This design was run with modified .lib files in place of the original ASAP7 PDK's. Gate delays, capacitances and power were changed (see the excerpt below), so these are not the results of the original ASAP7. The PDK's .lef, .gds and wire RC files are unchanged.

### config.mk
export PLATFORM = asap7
export DESIGN_NAME = bcd_word_decoder_flat
export DESIGN_NICKNAME = d
export VERILOG_FILES = /design/src/rtl/bcd_pkg.sv /design/src/rtl/bcd_word_decoder_if.sv /design/src/rtl/bcd_to_onehot.sv /design/src/rtl/bcd_word_decoder.sv /design/src/flat_wrapper.sv
export SDC_FILE = /design/constraint.sdc
export NUM_CORES = 1
export LEC_CHECK = 0
export BUFFER_PORTS_ARGS = -buffer_cell BUFx4_ASAP7_75t_R
export CORE_UTILIZATION = 55
export CORNER = TC
export DETAILED_ROUTE_END_ITERATION = 6
export HOLD_SLACK_MARGIN = 2.0
export PLACE_DENSITY = 0.95
export REMOVE_ABC_BUFFERS = 1
export SLEW_MARGIN = 10
export SYNTH_ARGS = -nofsm -noshare
export SYNTH_HDL_FRONTEND = slang
export SYNTH_SLANG_ARGS = --single-unit
export TC_NLDM_LIB_FILES = /design/modified/asap7sc7p5t_AO_RVT_TT_nldm_211120.lib /design/modified/asap7sc7p5t_INVBUF_RVT_TT_nldm_220122.lib /design/modified/asap7sc7p5t_OA_RVT_TT_nldm_211120.lib /design/modified/asap7sc7p5t_SIMPLE_RVT_TT_nldm_211120.lib /design/modified/asap7sc7p5t_SEQ_RVT_TT_nldm_220123.lib
### constraint.sdc
# times in ps, capacitances in fF
create_clock -name clk -period 535 [get_ports clk]
set_clock_uncertainty 15 [all_clocks]
set_input_delay 26.75 -clock clk [delete_from_list [all_inputs] [get_ports clk]]
set_output_delay 26.75 -clock clk [all_outputs]
set_load 5 [all_outputs]
### src/rtl/bcd_pkg.sv
// Shared types and constants for the BCD word decoder: digit widths, the
// one-hot decimal vector type and the emitter FSM states.
package bcd_pkg;

  localparam int BCD_W = 4;
  localparam int DEC_W = 10;
  localparam logic [BCD_W-1:0] BCD_MAX = 4'd9;

  typedef logic [DEC_W-1:0] dec_onehot_t;

  typedef enum logic {
    IDLE = 1'b0,
    EMIT = 1'b1
  } bcd_dec_state_e;

  // Nibbles 10..15 are not decimal digits.
  function automatic logic bcd_is_invalid(input logic [BCD_W-1:0] nibble);
    return nibble > BCD_MAX;
  endfunction

  // Digit-index width; a single-digit word still gets a 1-bit index.
  function automatic int idx_width(input int digits);
    return (digits > 1) ? $clog2(digits) : 1;
  endfunction

endpackage

### src/rtl/bcd_word_decoder_if.sv
// Word-in / digit-out handshake bundle. The decoder uses the slave view,
// the producer/consumer side uses the master view.
interface bcd_word_decoder_if #(
  parameter int DIGITS = 4,
  parameter int IDX_W  = bcd_pkg::idx_width(DIGITS)
) ();

  logic                           in_valid;
  logic                           in_ready;
  logic [bcd_pkg::BCD_W*DIGITS-1:0] in_bcd;

  logic                           out_valid;
  logic                           out_ready;
  bcd_pkg::dec_onehot_t           out_d;
  logic [IDX_W-1:0]               out_idx;
  logic                           out_last;
  logic                           out_err;
  logic                           err_seen;

  modport slave (
    input  in_valid, in_bcd, out_ready,
    output in_ready, out_valid, out_d, out_idx, out_last, out_err, err_seen
  );

  modport master (
    output in_valid, in_bcd, out_ready,
    input  in_ready, out_valid, out_d, out_idx, out_last, out_err, err_seen
  );

endinterface

### src/rtl/bcd_to_onehot.sv
// Combinational decode of one BCD nibble into a 10-line one-hot vector plus
// an invalid-digit flag; invalid nibbles drive no line at all.
module bcd_to_onehot
  import bcd_pkg::*;
(
  input  logic [BCD_W-1:0] nibble_i,
  output dec_onehot_t      onehot_o,
  output logic             err_o
);

  // NOTE: every output of a combinational block gets a default before any
  // branch, otherwise an unassigned path infers a latch.
  always_comb begin
    onehot_o = '0;
    err_o    = bcd_is_invalid(nibble_i);
    case (nibble_i)
      4'd0:    onehot_o = 10'b00_0000_0001;
      4'd1:    onehot_o = 10'b00_0000_0010;
      4'd2:    onehot_o = 10'b00_0000_0100;
      4'd3:    onehot_o = 10'b00_0000_1000;
      4'd4:    onehot_o = 10'b00_0001_0000;
      4'd5:    onehot_o = 10'b00_0010_0000;
      4'd6:    onehot_o = 10'b00_0100_0000;
      4'd7:    onehot_o = 10'b00_1000_0000;
      4'd8:    onehot_o = 10'b01_0000_0000;
      4'd9:    onehot_o = 10'b10_0000_0000;
      default: onehot_o = '0;
    endcase
  end

endmodule

### src/rtl/bcd_word_decoder.sv
// Serialises a packed BCD word into one one-hot decimal digit per beat,
// least-significant digit first, with a sticky per-word invalid-digit flag.
module bcd_word_decoder
  import bcd_pkg::*;
#(
  parameter int DIGITS = 4,
  parameter int IDX_W  = idx_width(DIGITS)
) (
  input  logic               clk,
  input  logic               rst_n,
  bcd_word_decoder_if.slave  bus
);

  localparam int               WORD_W   = BCD_W * DIGITS;
  localparam logic [IDX_W-1:0] LAST_IDX = IDX_W'(DIGITS - 1);

  bcd_dec_state_e    state_q, state_d;
  logic [WORD_W-1:0] shift_q, shift_d;
  logic [IDX_W-1:0]  idx_q, idx_d;
  logic              err_seen_q, err_seen_d;

  dec_onehot_t       nib_onehot;
  logic              nib_err;
  logic              emit;
  logic              is_last;
  logic              out_fire;
  logic              in_ready;
  logic              in_fire;

  bcd_to_onehot u_decode (
    .nibble_i (shift_q[BCD_W-1:0]),
    .onehot_o (nib_onehot),
    .err_o    (nib_err)
  );

  assign emit     = (state_q == EMIT);
  assign is_last  = emit && (idx_q == LAST_IDX);
  assign out_fire = emit && bus.out_ready;
  // The last-digit handshake frees the shift register in the same cycle,
  // so a waiting word is taken without a bubble.
  assign in_ready = !emit || (out_fire && is_last);
  assign in_fire  = bus.in_valid && in_ready;

  // NOTE: registers are written with non-blocking assignments so every flop
  // samples the pre-edge value of every other flop.
  always_ff @(posedge clk or negedge rst_n) begin
    if (!rst_n) begin
      state_q <= IDLE;
    end else begin
      state_q <= state_d;
    end
  end

  always_comb begin
    state_d = state_q;
    case (state_q)
      IDLE:    if (in_fire) state_d = EMIT;
      EMIT:    if (out_fire && is_last && !in_fire) state_d = IDLE;
      default: state_d = IDLE;
    endcase
  end

  always_comb begin
    bus.in_ready  = in_ready;
    bus.out_valid = emit;
    bus.out_d     = emit ? nib_onehot : '0;
    bus.out_idx   = emit ? idx_q : '0;
    bus.out_last  = is_last;
    bus.out_err   = emit && nib_err;
    bus.err_seen  = err_seen_q;
  end

  // Word acceptance overrides the shift: it also wins over an error flagged
  // on the last digit of the outgoing word.
  always_comb begin
    shift_d    = shift_q;
    idx_d      = idx_q;
    err_seen_d = err_seen_q;
    if (out_fire) begin
      if (nib_err) err_seen_d = 1'b1;
      if (!is_last) begin
        shift_d = shift_q >> BCD_W;
        idx_d   = idx_q + IDX_W'(1);
      end
    end
    if (in_fire) begin
      shift_d    = bus.in_bcd;
      idx_d      = '0;
      err_seen_d = 1'b0;
    end
  end

  // NOTE: the shift register is a plain datapath register, not a memory
  // array, so it is reset along with the control state; that keeps a
  // discarded word from ever reaching the decoder after reset.
  always_ff @(posedge clk or negedge rst_n) begin
    if (!rst_n) begin
      shift_q    <= '0;
      idx_q      <= '0;
      err_seen_q <= 1'b0;
    end else begin
      shift_q    <= shift_d;
      idx_q      <= idx_d;
      err_seen_q <= err_seen_d;
    end
  end

endmodule

### src/flat_wrapper.sv
// flat-port wrapper written by rule: the top's interface ports become plain ports
module bcd_word_decoder_flat import bcd_pkg::*;
#(
  parameter int DIGITS = 4,
  parameter int IDX_W  = idx_width(DIGITS)
)
  (clk, rst_n, bus_in_valid, bus_in_bcd, bus_out_ready, bus_in_ready, bus_out_valid, bus_out_d, bus_out_idx, bus_out_last, bus_out_err, bus_err_seen);
  bcd_word_decoder_if #(.DIGITS(DIGITS), .IDX_W(IDX_W)) bus_i ();
  input  logic clk;
  input  logic rst_n;
  input wire logic [$bits(bus_i.in_valid)-1:0] bus_in_valid;
  input wire logic [$bits(bus_i.in_bcd)-1:0] bus_in_bcd;
  input wire logic [$bits(bus_i.out_ready)-1:0] bus_out_ready;
  output wire logic [$bits(bus_i.in_ready)-1:0] bus_in_ready;
  output wire logic [$bits(bus_i.out_valid)-1:0] bus_out_valid;
  output wire logic [$bits(bus_i.out_d)-1:0] bus_out_d;
  output wire logic [$bits(bus_i.out_idx)-1:0] bus_out_idx;
  output wire logic [$bits(bus_i.out_last)-1:0] bus_out_last;
  output wire logic [$bits(bus_i.out_err)-1:0] bus_out_err;
  output wire logic [$bits(bus_i.err_seen)-1:0] bus_err_seen;
  assign bus_i.in_valid = bus_in_valid;
  assign bus_i.in_bcd = bus_in_bcd;
  assign bus_i.out_ready = bus_out_ready;
  assign bus_in_ready = bus_i.in_ready;
  assign bus_out_valid = bus_i.out_valid;
  assign bus_out_d = bus_i.out_d;
  assign bus_out_idx = bus_i.out_idx;
  assign bus_out_last = bus_i.out_last;
  assign bus_out_err = bus_i.out_err;
  assign bus_err_seen = bus_i.err_seen;
  bcd_word_decoder #(.DIGITS(DIGITS), .IDX_W(IDX_W)) u_core (.clk(clk), .rst_n(rst_n), .bus(bus_i));
endmodule
### asap7_excerpts/config.mk
# Excerpt of asap7/config.mk
# The design's config.mk overrides what is set with ?=.
export DONT_USE_CELLS          = *x1p*_ASAP7* *xp*_ASAP7*
export DONT_USE_CELLS          += SDF* ICG*
export PLACE_DENSITY ?= 0.60
export MIN_ROUTING_LAYER       ?= M2
export MIN_CLK_ROUTING_LAYER   ?= M4
export MAX_ROUTING_LAYER       ?= M7
### asap7_excerpts/tech.lef
# Excerpt of asap7/lef/asap7_tech_1x_201209.lef
LAYER M2
  TYPE ROUTING ;
  DIRECTION HORIZONTAL ;
  WIDTH 0.018 ;
  PITCH 0.045 0.036 ;
END M2
LAYER M3
  TYPE ROUTING ;
  DIRECTION VERTICAL ;
  PITCH 0.036 ;
  WIDTH 0.018 ;
END M3
LAYER M4
  TYPE ROUTING ;
  DIRECTION HORIZONTAL ;
  PITCH 0.048 ;
  WIDTH 0.024 ;
END M4
LAYER M5
  TYPE ROUTING ;
  DIRECTION VERTICAL ;
  PITCH 0.048 ;
  WIDTH 0.024 ;
END M5
LAYER M6
  TYPE ROUTING ;
  DIRECTION HORIZONTAL ;
  PITCH 0.064 ;
  WIDTH 0.032 ;
END M6
LAYER M7
  TYPE ROUTING ;
  DIRECTION VERTICAL ;
  PITCH 0.064 ;
  WIDTH 0.032 ;
  TYPE ROUTING ;
  DIRECTION VERTICAL ;
END M7
# Excerpt of asap7/lef/asap7sc7p5t_28_R_1x_220121a.lef
SITE asap7sc7p5t
  CLASS CORE ;
  SIZE 0.054 BY 0.270 ;
END asap7sc7p5t
### asap7_excerpts/setRC.tcl
# Excerpt of asap7/setRC.tcl
# Resistance in kohm and capacitance in fF, per um of wire. Final timing uses extracted values instead.
set_layer_rc -layer M2 -resistance 4.62311E-02 -capacitance 1.84542E-01
set_layer_rc -layer M3 -resistance 3.63251E-02 -capacitance 1.53955E-01
set_layer_rc -layer M4 -resistance 2.03083E-02 -capacitance 1.89434E-01
set_layer_rc -layer M5 -resistance 1.93005E-02 -capacitance 1.71593E-01
set_layer_rc -layer M6 -resistance 1.18619E-02 -capacitance 1.76146E-01
set_layer_rc -layer M7 -resistance 1.25311E-02 -capacitance 1.47030E-01
set_wire_rc -signal -resistance 3.23151E-02 -capacitance 1.73323E-01
set_wire_rc -clock -resistance 5.13971E-02 -capacitance 1.44549E-01
### asap7_excerpts/modified/cells.lib
/* modified .lib (not the original values) */
/* An excerpt, not the whole library; the values are the modified ones that the flow read. Cells:
   for some kinds of gate, the type with the most instances after synthesis of the first run. It
   also covers part of the worst setup path after synthesis of the first run. Some of that path's
   arcs have their delay table, with only the index points near the path's slews and loads. Where
   several tables fit an arc's edges, the slowest sets its delay; tables that set no delay on this
   path are left out. Further tables are examples, with their first few index points only. Units and
   nominal conditions, the same in each file, are given once. Other cells, attributes and tables are
   omitted. */
/* /design/modified/asap7sc7p5t_AO_RVT_TT_nldm_211120.lib (modified) */
library (asap7sc7p5t_AO_RVT_TT_nldm_211120) {
  delay_model : table_lookup;
  capacitive_load_unit (1,ff);
  leakage_power_unit : "1pW";
  time_unit : "1ps";
  voltage_unit : "1V";
  nom_voltage : 0.7;
  lu_table_template (delay_template_7x7_x1) {
    variable_1 : input_net_transition;
    variable_2 : total_output_net_capacitance;
  }
  power_lut_template (power_template_7x7_x1) {
    variable_1 : input_transition_time;
    variable_2 : total_output_net_capacitance;
  }
  cell (AO221x2_ASAP7_75t_R) {
    area : 0.16038;
    pin (Y) {
      direction : output;
      function : "(A1 * A2) + (B1 * B2) + (C)";
      timing () {
        related_pin : "C";
        timing_sense : positive_unate;
        timing_type : combinational;
        when : "(A1 * !A2 * !B1 * !B2)";
        cell_rise (delay_template_7x7_x1) {
          index_1 ("10, 20");
          index_2 ("1.44, 2.88");
          values ( \
            "21.3018, 24.665", \
            "24.663, 28.0014" \
          );
        }
      }
    }
    pin (A1) {
      direction : input;
      capacitance : 0.480777;
      rise_capacitance : 0.473685;
      fall_capacitance : 0.480777;
    }
    pin (A2) {
      direction : input;
      capacitance : 0.445877;
      rise_capacitance : 0.443848;
      fall_capacitance : 0.445877;
    }
    pin (B1) {
      direction : input;
      capacitance : 0.52791;
      rise_capacitance : 0.527717;
      fall_capacitance : 0.52791;
    }
    pin (B2) {
      direction : input;
      capacitance : 0.49441;
      rise_capacitance : 0.49441;
      fall_capacitance : 0.488789;
    }
    pin (C) {
      direction : input;
      capacitance : 0.490909;
      rise_capacitance : 0.484201;
      fall_capacitance : 0.490909;
    }
  }
  cell (AOI211x1_ASAP7_75t_R) {
    area : 0.17496;
    leakage_power () {
      value : 35.0489;
    }
    pin (Y) {
      direction : output;
      function : "(!A1 * !B * !C) + (!A2 * !B * !C)";
      internal_power () {
        related_pin : "C";
        when : "(!A1 * !A2 * !B)";
        rise_power (power_template_7x7_x1) {
          index_1 ("5, 10");
          index_2 ("0.72, 1.44");
          values ( \
            "0.300666, 0.304613", \
            "0.293313, 0.297121" \
          );
        }
      }
    }
    pin (A1) {
      direction : input;
      capacitance : 0.837779;
      rise_capacitance : 0.829628;
      fall_capacitance : 0.837779;
    }
    pin (A2) {
      direction : input;
      capacitance : 0.923159;
      rise_capacitance : 0.907059;
      fall_capacitance : 0.923159;
    }
    pin (B) {
      direction : input;
      capacitance : 0.898285;
      rise_capacitance : 0.884302;
      fall_capacitance : 0.898285;
    }
    pin (C) {
      direction : input;
      capacitance : 0.983474;
      rise_capacitance : 0.983474;
      fall_capacitance : 0.98278;
    }
  }
}
/* /design/modified/asap7sc7p5t_INVBUF_RVT_TT_nldm_220122.lib (modified) */
library (asap7sc7p5t_INVBUF_RVT_TT_nldm_211120) {
  lu_table_template (delay_template_7x7_x1) {
    variable_1 : input_net_transition;
    variable_2 : total_output_net_capacitance;
  }
  cell (BUFx12f_ASAP7_75t_R) {
    area : 0.26244;
    pin (Y) {
      direction : output;
      function : "A";
      timing () {
        related_pin : "A";
        timing_sense : positive_unate;
        timing_type : combinational;
        cell_fall (delay_template_7x7_x1) {
          index_1 ("40, 80, 160");
          index_2 ("5.76, 11.52, 23.04");
          values ( \
            "36.4172, 39.6329, 44.9633", \
            "47.2007, 50.6789, 56.249", \
            "61.9293, 65.7635, 71.8554" \
          );
        }
      }
    }
    pin (A) {
      direction : input;
      capacitance : 2.36631;
      rise_capacitance : 2.36631;
      fall_capacitance : 2.36482;
    }
  }
  cell (BUFx2_ASAP7_75t_R) {
    area : 0.0729;
    leakage_power () {
      value : 83.2199;
    }
    pin (Y) {
      direction : output;
      function : "A";
    }
    pin (A) {
      direction : input;
      capacitance : 0.539622;
      rise_capacitance : 0.539622;
      fall_capacitance : 0.539572;
    }
  }
  cell (INVx1_ASAP7_75t_R) {
    area : 0.04374;
    leakage_power () {
      value : 27.6258;
    }
    pin (Y) {
      direction : output;
      function : "!A";
      timing () {
        related_pin : "A";
        timing_sense : negative_unate;
        timing_type : combinational;
        cell_rise (delay_template_7x7_x1) {
          index_1 ("5, 10, 20");
          index_2 ("0.72, 1.44, 2.88");
          values ( \
            "6.69994, 9.54601, 15.1082", \
            "8.43838, 11.2674, 16.7935", \
            "11.2454, 14.8105, 20.5297" \
          );
        }
      }
    }
    pin (A) {
      direction : input;
      capacitance : 0.681921;
      rise_capacitance : 0.681921;
      fall_capacitance : 0.681612;
    }
  }
}
/* /design/modified/asap7sc7p5t_OA_RVT_TT_nldm_211120.lib (modified) */
library (asap7sc7p5t_OA_RVT_TT_nldm_211120) {
  lu_table_template (delay_template_7x7_x1) {
    variable_1 : input_net_transition;
    variable_2 : total_output_net_capacitance;
  }
  cell (OA211x2_ASAP7_75t_R) {
    area : 0.11664;
    leakage_power () {
      value : 82.3919;
    }
    pin (Y) {
      direction : output;
      function : "(A1 * B * C) + (A2 * B * C)";
      timing () {
        related_pin : "A1";
        timing_sense : positive_unate;
        timing_type : combinational;
        cell_rise (delay_template_7x7_x1) {
          index_1 ("5, 10");
          index_2 ("1.44, 2.88");
          values ( \
            "23.7048, 27.4773", \
            "24.9744, 28.7516" \
          );
        }
      }
    }
    pin (A1) {
      direction : input;
      capacitance : 0.571068;
      rise_capacitance : 0.565254;
      fall_capacitance : 0.571068;
    }
    pin (A2) {
      direction : input;
      capacitance : 0.604782;
      rise_capacitance : 0.604482;
      fall_capacitance : 0.604782;
    }
    pin (B) {
      direction : input;
      capacitance : 0.46076;
      rise_capacitance : 0.46076;
      fall_capacitance : 0.453432;
    }
    pin (C) {
      direction : input;
      capacitance : 0.473211;
      rise_capacitance : 0.473211;
      fall_capacitance : 0.463152;
    }
  }
}
/* /design/modified/asap7sc7p5t_SIMPLE_RVT_TT_nldm_211120.lib (modified) */
library (asap7sc7p5t_SIMPLE_RVT_TT_nldm_211120) {
  lu_table_template (delay_template_7x7_x1) {
    variable_1 : input_net_transition;
    variable_2 : total_output_net_capacitance;
  }
  power_lut_template (power_template_7x7_x1) {
    variable_1 : input_transition_time;
    variable_2 : total_output_net_capacitance;
  }
  cell (AND3x1_ASAP7_75t_R) {
    area : 0.08748;
    leakage_power () {
      value : 39.2964;
    }
    pin (Y) {
      direction : output;
      function : "(A * B * C)";
      timing () {
        related_pin : "A";
        timing_sense : positive_unate;
        timing_type : combinational;
        cell_rise (delay_template_7x7_x1) {
          index_1 ("5, 10");
          index_2 ("0.72, 1.44");
          values ( \
            "20.1509, 23.6308", \
            "21.3431, 24.8664" \
          );
        }
      }
      internal_power () {
        related_pin : "C";
        rise_power (power_template_7x7_x1) {
          index_1 ("5, 10, 20");
          index_2 ("0.72, 1.44, 2.88");
          values ( \
            "0.142302, 0.148509, 0.155181", \
            "0.137622, 0.143545, 0.150257", \
            "0.130724, 0.136097, 0.139431" \
          );
        }
      }
    }
    pin (A) {
      direction : input;
      capacitance : 0.772579;
      rise_capacitance : 0.771724;
      fall_capacitance : 0.772579;
    }
    pin (B) {
      direction : input;
      capacitance : 0.72445;
      rise_capacitance : 0.72445;
      fall_capacitance : 0.708842;
    }
    pin (C) {
      direction : input;
      capacitance : 0.7235;
      rise_capacitance : 0.7235;
      fall_capacitance : 0.706453;
    }
  }
  cell (NAND2x1_ASAP7_75t_R) {
    area : 0.08748;
    leakage_power () {
      value : 33.7571;
    }
    pin (Y) {
      direction : output;
      function : "(!A) + (!B)";
      timing () {
        related_pin : "A";
        timing_sense : negative_unate;
        timing_type : combinational;
        cell_rise (delay_template_7x7_x1) {
          index_1 ("5, 10, 20");
          index_2 ("0.72, 1.44, 2.88");
          values ( \
            "12.7638, 16.4098, 23.521", \
            "14.8738, 18.6394, 25.7269", \
            "19.3734, 23.068, 30.2434" \
          );
        }
      }
    }
    pin (A) {
      direction : input;
      capacitance : 1.0694;
      rise_capacitance : 1.0694;
      fall_capacitance : 1.03029;
    }
    pin (B) {
      direction : input;
      capacitance : 1.06956;
      rise_capacitance : 1.06795;
      fall_capacitance : 1.06956;
    }
  }
  cell (NOR2x1_ASAP7_75t_R) {
    area : 0.08748;
    leakage_power () {
      value : 58.2646;
    }
    pin (Y) {
      direction : output;
      function : "(!A * !B)";
      timing () {
        related_pin : "B";
        timing_sense : negative_unate;
        timing_type : combinational;
        cell_rise (delay_template_7x7_x1) {
          index_1 ("10, 20, 40");
          index_2 ("0.72, 1.44");
          values ( \
            "12.5304, 16.4209", \
            "15.8385, 20.4145", \
            "20.2215, 26.3339" \
          );
        }
      }
    }
    pin (A) {
      direction : input;
      capacitance : 1.02139;
      rise_capacitance : 0.983018;
      fall_capacitance : 1.02139;
    }
    pin (B) {
      direction : input;
      capacitance : 1.03752;
      rise_capacitance : 1.03752;
      fall_capacitance : 1.035;
    }
  }
  cell (NOR2x2_ASAP7_75t_R) {
    area : 0.1458;
    pin (Y) {
      direction : output;
      function : "(!A * !B)";
      timing () {
        related_pin : "A";
        timing_sense : negative_unate;
        timing_type : combinational;
        cell_fall (delay_template_7x7_x1) {
          index_1 ("80, 160, 320");
          index_2 ("1.44, 2.88");
          values ( \
            "31.3264, 37.7494", \
            "42.4219, 51.2487", \
            "58.0138, 69.5918" \
          );
        }
      }
    }
    pin (A) {
      direction : input;
      capacitance : 1.96941;
      rise_capacitance : 1.89989;
      fall_capacitance : 1.96941;
    }
    pin (B) {
      direction : input;
      capacitance : 2.09185;
      rise_capacitance : 2.09185;
      fall_capacitance : 2.08439;
    }
  }
  cell (OR2x2_ASAP7_75t_R) {
    area : 0.08748;
    leakage_power () {
      value : 66.0818;
    }
    pin (Y) {
      direction : output;
      function : "(A) + (B)";
    }
    pin (A) {
      direction : input;
      capacitance : 0.739807;
      rise_capacitance : 0.723369;
      fall_capacitance : 0.739807;
    }
    pin (B) {
      direction : input;
      capacitance : 0.760315;
      rise_capacitance : 0.760315;
      fall_capacitance : 0.758556;
    }
  }
  cell (OR3x2_ASAP7_75t_R) {
    area : 0.10206;
    pin (Y) {
      direction : output;
      function : "(A) + (B) + (C)";
      timing () {
        related_pin : "C";
        timing_sense : positive_unate;
        timing_type : combinational;
        cell_fall (delay_template_7x7_x1) {
          index_1 ("10, 20, 40");
          index_2 ("2.88, 5.76, 11.52");
          values ( \
            "60.0805, 69.9083, 86.4012", \
            "63.0996, 72.9771, 89.4553", \
            "68.882, 78.7361, 95.127" \
          );
        }
      }
    }
    pin (A) {
      direction : input;
      capacitance : 0.863532;
      rise_capacitance : 0.863532;
      fall_capacitance : 0.862447;
    }
    pin (B) {
      direction : input;
      capacitance : 0.804624;
      rise_capacitance : 0.788022;
      fall_capacitance : 0.804624;
    }
    pin (C) {
      direction : input;
      capacitance : 0.847486;
      rise_capacitance : 0.830587;
      fall_capacitance : 0.847486;
    }
  }
  cell (TIEHIx1_ASAP7_75t_R) {
    area : 0.04374;
    leakage_power () {
      value : 0.341965;
    }
    pin (H) {
      direction : output;
      function : "1";
    }
  }
  cell (XNOR2x2_ASAP7_75t_R) {
    area : 0.16038;
    leakage_power () {
      value : 106.442;
    }
    pin (Y) {
      direction : output;
      function : "(A * B) + (!A * !B)";
      timing () {
        related_pin : "A";
        timing_sense : positive_unate;
        timing_type : combinational;
        when : "B";
        cell_rise (delay_template_7x7_x1) {
          index_1 ("5, 10");
          index_2 ("1.44, 2.88");
          values ( \
            "18.0987, 21.1532", \
            "19.053, 22.107" \
          );
        }
      }
    }
    pin (A) {
      direction : input;
      capacitance : 1.11855;
      rise_capacitance : 1.11365;
      fall_capacitance : 1.11855;
    }
    pin (B) {
      direction : input;
      capacitance : 1.0814;
      rise_capacitance : 1.0814;
      fall_capacitance : 0.961135;
    }
  }
}
/* /design/modified/asap7sc7p5t_SEQ_RVT_TT_nldm_220123.lib (modified) */
library (asap7sc7p5t_SEQ_RVT_TT_nldm_220123) {
  lu_table_template (delay_template_7x7) {
    variable_1 : input_net_transition;
    variable_2 : total_output_net_capacitance;
  }
  power_lut_template (passive_power_template_7x1) {
    variable_1 : input_transition_time;
  }
  cell (DFFASRHQNx1_ASAP7_75t_R) {
    area : 0.37908;
    leakage_power () {
      value : 118.308;
    }
    pin (QN) {
      direction : output;
      function : "IQN";
      timing () {
        related_pin : "CLK";
        timing_sense : non_unate;
        timing_type : rising_edge;
        cell_rise (delay_template_7x7) {
          index_1 ("5, 10");
          index_2 ("2.88, 5.76, 11.52");
          values ( \
            "91.6523, 111.543, 145.776", \
            "94.0899, 113.982, 148.215" \
          );
        }
      }
    }
    pin (CLK) {
      direction : input;
      capacitance : 0.68972;
      rise_capacitance : 0.68972;
      fall_capacitance : 0.687033;
      internal_power () {
        when : "(!D * !RESETN * !SETN * !QN)";
        rise_power (passive_power_template_7x1) {
          index_1 ("5, 10");
          values ( \
            "0.317747, 0.314289" \
          );
        }
      }
    }
    pin (D) {
      direction : input;
      capacitance : 0.836902;
      rise_capacitance : 0.836902;
      fall_capacitance : 0.832545;
    }
    pin (RESETN) {
      direction : input;
      capacitance : 1.10229;
      rise_capacitance : 1.10229;
      fall_capacitance : 1.09861;
    }
    pin (SETN) {
      direction : input;
      capacitance : 1.60838;
      rise_capacitance : 1.60509;
      fall_capacitance : 1.60838;
    }
    ff (IQN,IQNN) {
      clear : "!SETN";
      clocked_on : "CLK";
      next_state : "!D";
      preset : "!RESETN";
    }
  }
}
Results with the modified .lib:
# Word-level counts from Yosys, hierarchy flattened
# Memories as Yosys holds them, arrays and structs flattened.
# Index checks and enable logic that the tools add are counted.
# classes
muxes	14
n_shift	0
div_mod_pow	0
bitwise_logic	1
addsub	1
n_lt_le_gt_ge	1
mul	0
n_reduce_logical	13
n_eq_ne	2
# op_table
operator	n
$mux 16	3
$mux 10	1
$mux 2	4
$logic_and 1x1->1	6
$mux 1	5
$gt 4x4->1 const B	1
$reduce_and 2->1	2
$reduce_bool 2->1	2
$add 2x1->2 const B	1
$eq 2x2->1 const B	1
$logic_not 1->1	2
$ne 2x2->1 const B	1
$pmux 1 s2	1
$logic_or 1x1->1	1
$not 1->1	1
# totals
regBits	20
latch_bits	0
output_inout_bits	17
inputBits	20
ram_bits	0
elab_cells	37
mem_count	1
romBits	160
# mem_list
memory	words	width	read_ports	rd_clocked_by_memory_dff	write_ports	line_no	text
(no name shown)	16	10	1	0	0	bcd_to_onehot.sv:16	case (nibble_i)

# Depth between registers and ports, before layout
# Gate-level depths: netlist of the first run.
# depth
depth_word	9
depth_mapped	6
mapped_depth_nobuf	4

# Cells and area by module
# Synthesis of the first run repeated with hierarchy kept, for this count alone.
# unflattened
hier_cells	153
area_unflattened_um2	20.470
# modules_own_cells
module	cells_each	n_inst	area_each_um2	seq_area_each_um2
bcd_word_decoder	132	1	18.604	7.582
bcd_to_onehot	21	1	1.866	0.000

# Worst setup path after synthesis of the first run
# No wires, ideal clock.
# synth_path
path_type	flip-flop to flip-flop
from	reg u_core.idx_q[0]
to	reg u_core.shift_q[3]
stages_incl_launch_ff	6
path_buffers	1
synth_period_minus_slack_ps	348.5
slack_ps	186.5
required_time_ps	490.3
arrival_ps	303.8
setup_time_ps	29.7
cell_sequence	DFFASRHQNx1 > NOR2x2 > OR3x2 > BUFx12f > NOR2x1 > AO221x2
# synth_via
elab_chain_cells	7
word_cells_on_any_way	9
classes_between	2 x eq/ne; 1 x mux; 6 x reduce/logical
# synth_lines
item	line_no	text
from (decl)	bcd_word_decoder.sv:19	logic [IDX_W-1:0] idx_q, idx_d;
from (signal assigned)	bcd_word_decoder.sv:103	idx_q <= idx_d;
$eq 2x2->1 *	bcd_word_decoder.sv:37	assign is_last = emit && (idx_q == LAST_IDX);
$logic_and 1x1->1 *	bcd_word_decoder.sv:37	
$logic_and 1x1->1	bcd_word_decoder.sv:41	assign in_ready = !emit || (out_fire && is_last);
$logic_or 1x1->1	bcd_word_decoder.sv:41	
$logic_and 1x1->1	bcd_word_decoder.sv:42	assign in_fire = bus.in_valid && in_ready;
$ne 2x2->1 (no source line) / $reduce_bool 2->1 (equally long branches)	-	
$reduce_and 2->1 (no source line)	-	
to (signal assigned)	bcd_word_decoder.sv:102	shift_q <= shift_d;
to (decl)	bcd_word_decoder.sv:18	logic [WORD_W-1:0] shift_q, shift_d;
# Mark *: on every way between the ends. The rest lies on a longest branch, timed or not.
# A chain may end at the register's enable or synchronous reset.

# Worst setup path in the final report of the first run
# layout_path
from	reg u_core.state_q, in the netlist u_core.bus.out_valid
to	out bus_out_d[1]
# layout_via
elab_chain_cells	1
# layout_lines
item	line_no	text
from (decl)	bcd_word_decoder.sv:17	bcd_dec_state_e state_q, state_d;
from (signal assigned)	bcd_word_decoder.sv:50	state_q <= state_d;
$mux 10	bcd_word_decoder.sv:66	bus.out_d = emit ? nib_onehot : '0;
to (decl)	flat_wrapper.sv:16	output wire logic [$bits(bus_i.out_d)-1:0] bus_out_d;
# Every way passes these cells.

# Cells and area after synthesis of the first run, for the excerpt's cell types
# synth_cells_by_type
lib_cell	n	total_area_um2
DFFASRHQNx1	20	7.582
AND3x1	14	1.225
INVx1	14	0.612
AOI211x1	9	1.575
NOR2x1	5	0.437
BUFx2	5	0.364
NAND2x1	4	0.350
OR2x2	2	0.175
BUFx12f	1	0.262
AO221x2	1	0.160
XNOR2x2	1	0.160
NOR2x2	1	0.146
OA211x2	1	0.117
OR3x2	1	0.102
TIEHIx1	1	0.044
other types (14)	42	4.359
all cells	122	17.671

# Slew, load and delay along the worst setup path after synthesis of the first run
# No wires, ideal clock.
# synth_path_start
path_type	flip-flop to flip-flop
launch_clk_at_ps	0.0
# synth_path_arcs
lib_cell	arc	edges	input_transition_ps	output_load_fF	arc_delay_ps
DFFASRHQNx1	CLK to QN	rise to rise	0.0	5.40	106.6
NOR2x2	A to Y	rise to fall	85.0	2.12	35.1
OR3x2	C to Y	fall to fall	36.0	7.95	83.8
BUFx12f	A to Y	fall to fall	54.2	9.34	42.3
NOR2x1	B to Y	fall to rise	16.5	0.48	13.3
AO221x2	C to Y	rise to rise	18.3	0.84	22.7
# synth_capture
arrival_ps	303.8
required_time_ps	490.3
slack_ps	186.5

Results with the modified .lib:
==> impl_metrics.tcl, run 1 <==
set metrics [dict create \
    htree_num_levels 1 \
    number_of_clock_buffers_inserted_by_tritoncts 3 \
    antenna_violating_nets_post_route 0 \
    syn_inst 122 \
    clock_tree_from_tritoncts "built" \
    worst_hold_path.num_cells 4 \
    route.vias.total 1641 \
    drcViolationCount 0 \
    io_buffer_count 36 \
    peak_supply_drop_uv 8160 \
    report.final.setup_viol 0 \
    cp.buffers_inverters 2 \
    gp_congestion 0.471 \
    required_ps 493 \
    sequential_cell_area_fraction_in_the_yosys_report_pct 42.9 \
    grt_setup_unrepaired "no" \
    worst_r2r_endpoint "u_core.shift_q[3]" \
    synth_top_area_cell "DFFASRHQNx1_ASAP7_75t_R" \
    placementRows 20 \
    cap_violations 0 \
    globalRoute.busiestLayer "M3" \
    synthToLayoutAreaGrowth_pct 47.2 \
    cts_max_path_buffers 2 \
    critical_path.reg2reg.startpoint "u_core.idx_q[1]" \
    clock_sink_count 20 \
    first_pass_grt_wire_length_um 638 \
    power_density_mw_per_mm2 13400 \
    dp_hpwl_um 256 \
    critical_path.max_fanout 18 \
    antenna_cells 0 \
    slew_headroom_pct 44.7 \
    viasPerCell 6.34 \
    timing.hold.worst.start "bus_in_valid" \
    clkSlewWorstSetupHoldPaths_ps 60 \
    critical_path.most_common_cell "AND3x1_ASAP7_75t_R" \
    die_area_sq_um 58.8 \
    die_w_um 7.67 \
    power_report.internal_total_w 0.000209 \
    cts_resized 0 \
    grt_usage_pct 8.51 \
    tightest_slew_ps 177 \
    drive_gt1_share_pct 49.8 \
    synthMostInstantiatedCell "DFFASRHQNx1_ASAP7_75t_R" \
    grt.m3_usage_pct 18.1 \
    finalWorstPathRequiredPeriod_ps 468 \
    syn-mean-instance-area_sq_um 0.145 \
    crit_chain "INVx1, AND3x1, AND3x1, BUFx4" \
    net_switching_power_figure_w 0.000139 \
    crit_arrival_ps 427 \
    synth.top_cell.area_share_pct 42.9 \
    initial_core_util_pct 58.3 \
    setup_total_negative_slack_ps 0 \
    crit_family "flip-flops" \
    period_share_pct 87.6 \
    gr-total-overflow 0 \
    grt_util_m4_pct 3.60 \
    hold_viol 0 \
    slowest_delay_ps 144 \
    p_seq_share_pct 33.2 \
    hold_class "in2reg" \
    regToRegSetupSlack_ps 106 \
    first_pass_iters 2 \
    drt-total-wl_um 438 \
    number_of_cells_traversed_by_the_worst_register_to_register_path 3 \
    layout.nets 240 \
    async_set_or_reset_flop_fraction_in_the_synthesized_netlist_pct 100 \
    maximum_number_of_pins_on_one_net_before_global_route_repair 26 \
    synthTopCellsByCount "DFFASRHQNx1_ASAP7_75t_R (20), AND3x1_ASAP7_75t_R (14), INVx1_ASAP7_75t_R (14)" \
    worstSkewPairLatency_ps 71 \
    swShare_pct 40.0 \
    grt_util_m2_pct 16.8 \
    worst_setup_path_start_kind "flop" \
    p_leak_nw 9.64 \
    synth_cell_types 29 \
    synthesis.yosys.warnings 1 \
    core_area_sq_um 30.3 \
    drt-wirelength-per-cell_um 1.69 \
    yosys_most_used_dff "DFFASRHQNx1_ASAP7_75t_R" \
    share_of_power_burned_in_the_clock_network_pct 7.5 \
    clk_root_buffer_cell "BUFx2_ASAP7_75t_R" \
    max_freq_mhz 2130 \
    synth-seq-cells 20 \
    yosys-top-cells-area "DFFASRHQNx1_ASAP7_75t_R (43%), AOI211x1_ASAP7_75t_R (8.9%), AND3x1_ASAP7_75t_R (6.9%)" \
    hold_path_end "u_core.idx_q[1]" \
    netlist_area_sq_um 17.7 \
    placement.cell_area_sq_um 22.2 \
    critPathKind "reg2out" \
    p_comb_share_pct 59.3 \
    die_height_um 7.67 \
    fin_area_sq_um 26.0 \
    io_pins 37 \
    critPathCaptureType "output port" \
    first_global_vias 1433 \
    finalMaxSlewViolations 0 \
    critical_path.slowest_cell "DFFASRHQNx1_ASAP7_75t_R" \
    first_iter_violations 59 \
    outcome "completed" \
]
-- timing repair --
action / CTS / global route
setup buffers: 0 / 0
hold endpoints to repair: 40 / 10
hold buffers: 39 / 10
-- worst min-delay path: cells and delay by family --
kind | cells | cell delay (ps)
AO/OA/AOI/OAI | 1 | 11
buffers and inverters | 2 | 51
AND/OR/NAND/NOR | 1 | 35
-- registers in the layout, indices dropped and copies added, names as in the netlist --
name	count
u_core.shift_q	16
u_core.idx_q	2
u_core.bus.err_seen	1
u_core.bus.out_valid	1
-- cells in the final DEF (no fill, tap or decap), types with 5 or more instances in the layout --
master,Yosys,layout
AOI211x1_ASAP7_75t_R,9,9
AO21x1_ASAP7_75t_R,7,7
BUFx2_ASAP7_75t_R,5,52
TIEHIx1_ASAP7_75t_R,1,20
AND3x1_ASAP7_75t_R,14,14
BUFx4_ASAP7_75t_R,0,36
DFFASRHQNx1_ASAP7_75t_R,20,20
AO21x2_ASAP7_75t_R,9,9
AND4x1_ASAP7_75t_R,9,9
INVx1_ASAP7_75t_R,14,14
NOR2x1_ASAP7_75t_R,5,5
-- per-stage QoR --
step	total power, W	utilization [%]	std cells	hold WS, ps	setup slack (ps)
finish	0.000349	85.8	259	4.81	66.5
global route	0.000358	85.8	259	1.82	53.1
CTS	0.000344	83.4	249	2.17	70.7
global placement	0.000309	73.1	206	27.3	131
floorplan	0.000267	-	130	-18.1	148
detailed placement	0.000313	73.1	206	27.7	124
-- kinds of logic after synthesis --
kind of cell           count (synthesis)  share of synthesized area [%]
AND/OR/NAND/NOR                       42                           22.4
AO/OA/AOI/OAI                         33                           23.3
buffers and inverters                 25                           10.1
flip-flops                            20                           42.9
XOR/XNOR                               1                          0.908
other                                  1                          0.248
-- how the worst max path moves through the flow --
stage                          from                 to  slack [ps]  cells after the start
5_1_grt        u_core.bus.out_valid       bus_out_d[1]          53                      4
4_1_cts        u_core.bus.out_valid       bus_out_d[1]          71                      4
2_1_floorplan       u_core.idx_q[1]  u_core.shift_q[3]         148                      3
6_report       u_core.bus.out_valid       bus_out_d[1]          67                      4
3_5_place_dp        u_core.idx_q[1]  u_core.shift_q[3]         124                      3
3_3_place_gp        u_core.idx_q[1]  u_core.shift_q[3]         131                      3
-- power by group through the flow --
stage | sequential (W) | clock (W) | combinational, W
after CTS | 0.000115 | 0.0000265 | 0.000203
after floorplan | 0.000114 | 0 | 0.000154
final | 0.000116 | 0.0000263 | 0.000207
after global placement | 0.000116 | 0 | 0.000194
after global routing | 0.000117 | 0.0000278 | 0.000213
after detailed placement | 0.000117 | 0 | 0.000196
-- area by class of cell --
| type | instances | area (sq um) |
|---|---|---|
| multi-input cells | 76 | 8.25 |
| clock buffers | 3 | 0.219 |
| inverters | 14 | 0.612 |
| fillers | 121 | 4.32 |
| clock inverters | 1 | 0.0583 |
| repair buffers | 85 | 7.25 |
| tie cells | 20 | 0.875 |
| flip-flops and latches | 20 | 7.58 |
| well taps | 40 | 1.17 |
-- routing by layer --
layer  part of all wire, %  routed length [um]
M4                      12                  53
M3                      55                 240
M5                     2.7                  12
M7                       0                   0
M2                      30                 132
M6                       0                   0
No activity file was read; power rests on OpenSTA's default activity.
==> run 2: changes to the inputs <==
Settings changed: CELL_PAD_IN_SITES_DETAIL_PLACEMENT set to 1, CELL_PAD_IN_SITES_GLOBAL_PLACEMENT set to 2, CORE_UTILIZATION 55 to 37.
Clock period 535 ps to 566 ps, I/O delays scaled along.
Results with the modified .lib:
==> impl_metrics.tcl, run 2 (same netlist as run 1, synthesis figures left out) <==
set metrics [dict create \
    outcome "completed" \
    placement.cell_area_sq_um 22.5 \
    postCtsHoldBufs 42 \
    first_pass_iters 3 \
    finalMaxSlewViolations 0 \
    p_seq_share_pct 32.9 \
    htree_num_levels 1 \
    tightest_slew_ps 184 \
    drt-wirelength-per-cell_um 1.69 \
    cap_violations 0 \
    die_height_um 8.91 \
    worstSkewPairLatency_ps 71 \
    first_global_vias 1542 \
    io_pins 37 \
    hold_viol 0 \
    largest_register_ffs 16 \
    gp_congestion 0.503 \
    drive_gt1_share_pct 48.8 \
    grt_setup_unrepaired "no" \
    cts_resized 0 \
    max_freq_mhz 2120 \
    first_pass_grt_wire_length_um 706 \
    slew_headroom_pct 42.6 \
    critical_path.max_fanout 18 \
    clock_sink_count 20 \
    peak_supply_drop_uv 1920 \
    p_leak_nw 9.54 \
    hold_class "in2reg" \
    top_library_cells_by_usage_in_the_layout_fill_and_taps_aside "BUFx2_ASAP7_75t_R (48), BUFx4_ASAP7_75t_R (36), DFFASRHQNx1_ASAP7_75t_R (20), TIEHIx1_ASAP7_75t_R (20)" \
    fin_area_sq_um 26.0 \
    reg_top3 "u_core.shift_q x16, u_core.idx_q x2" \
    placementRows 25 \
    clkSlewWorstSetupHoldPaths_ps 62 \
    finalWorstPathRequiredPeriod_ps 471 \
    largest-register "u_core.shift_q" \
    maximum_number_of_pins_on_one_net_before_global_route_repair 26 \
    grt_usage_pct 7.12 \
    layout.cells.most_common "BUFx2_ASAP7_75t_R" \
    worst_setup_path_start_kind "flop" \
    initial_core_util_pct 38.2 \
    required_ps 523 \
    antenna_violating_nets_post_route 0 \
    die_area_sq_um 79.4 \
    number_of_clock_buffers_inserted_by_tritoncts 3 \
    first_iter_violations 21 \
    antenna_cells 0 \
    route.vias.total 1525 \
    share_of_power_burned_in_the_clock_network_pct 7.6 \
    period_share_pct 83.3 \
    viasPerCell 5.75 \
    report.final.setup_viol 0 \
    drcViolationCount 0 \
    io_buffer_count 36 \
    gr-total-overflow 0 \
    power_density_mw_per_mm2 12700 \
    dp_hpwl_um 286 \
    clk_root_buffer_cell "BUFx2_ASAP7_75t_R" \
    crit_arrival_ps 428 \
    power_report.internal_total_w 0.000199 \
    swShare_pct 39.5 \
    cts_setup_buffers 0 \
    cts_max_path_buffers 2 \
    die_w_um 8.91 \
    p_comb_share_pct 59.5 \
    layout.nets 236 \
    critPathKind "reg2out" \
    net_switching_power_figure_w 0.000130 \
    drt-total-wl_um 448 \
    synthToLayoutAreaGrowth_pct 47.2 \
    setup_total_negative_slack_ps 0 \
    critPathCaptureType "output port" \
    clock_tree_from_tritoncts "built" \
    core_area_sq_um 46.3 \
]
## run 2: cell types whose count changed in the layout (fill, tap and decap cells not counted), sizes merged
cell	previous run	this run
BUF	88	84
## run 2: per-layer routing
metal	part of all wire, %	track usage [%]	wire length (um)	vias to the layer above
M6	0	0	0	0
M2	37	14.5	167	834
M5	2.7	2.42	12	0
M3	51	15.3	229	80
M1	-	-	-	598
M4	8.5	2.15	38	13
M7	0	0	0	-
## run 2: worst max-delay path, stage by stage (launching register included)
cell and delay [ps]:
DFFASRHQNx1_ASAP7_75t_R 146, INVx1_ASAP7_75t_R 95, AND3x1_ASAP7_75t_R 47, AND3x1_ASAP7_75t_R 25, BUFx4_ASAP7_75t_R 39
## run 2: cell type report
class                      instances  area (sq um)
clock buffer                       3         0.219
clock inverter                     1        0.0583
fill                             349          20.3
inverter                          14         0.612
multi-input combinational         76          8.25
sequential                        20          7.58
tap                               50          1.46
tie                               20         0.875
timing repair buffer              81          6.95
## run 2: power groups by stage
stage               Combinational, W  Clock [W]  Sequential (W)
detailed placement          0.000187          0        0.000111
global placement            0.000184          0        0.000110
global route                0.000203  0.0000264        0.000110
finish                      0.000196  0.0000251        0.000109
floorplan                   0.000145          0        0.000108
CTS                         0.000196  0.0000256        0.000109
## run 2: path summary, 6_finish.rpt
check,startpoint,endpoint,slack [ps],cells past startpoint
worst max-delay path,u_core.bus.out_valid,bus_out_d[0],95,4
worst min-delay path,bus_in_bcd[9],u_core.shift_q[9],6,4
worst max register to register,u_core.idx_q[1],u_core.shift_q[12],133,4
worst min register to register,u_core.bus.err_seen,u_core.bus.err_seen,82,3
max in group asynchronous,rst_n,u_core.shift_q[7],471,4
min in group asynchronous,rst_n,u_core.shift_q[11],25,4
## run 2: through the flow
step	worst slack, ps	hold slack (ps)	total power, W	cells	utilization [%]
6_report	94.6	6.11	0.000330	265	56.2
4_1_cts	94.7	2.16	0.000330	262	55.7
5_1_grt	78.3	3.13	0.000340	265	56.2
3_3_place_gp	158	29.0	0.000294	216	48.5
2_1_floorplan	179	-16.5	0.000253	130	-
3_5_place_dp	147	29.6	0.000298	216	48.5
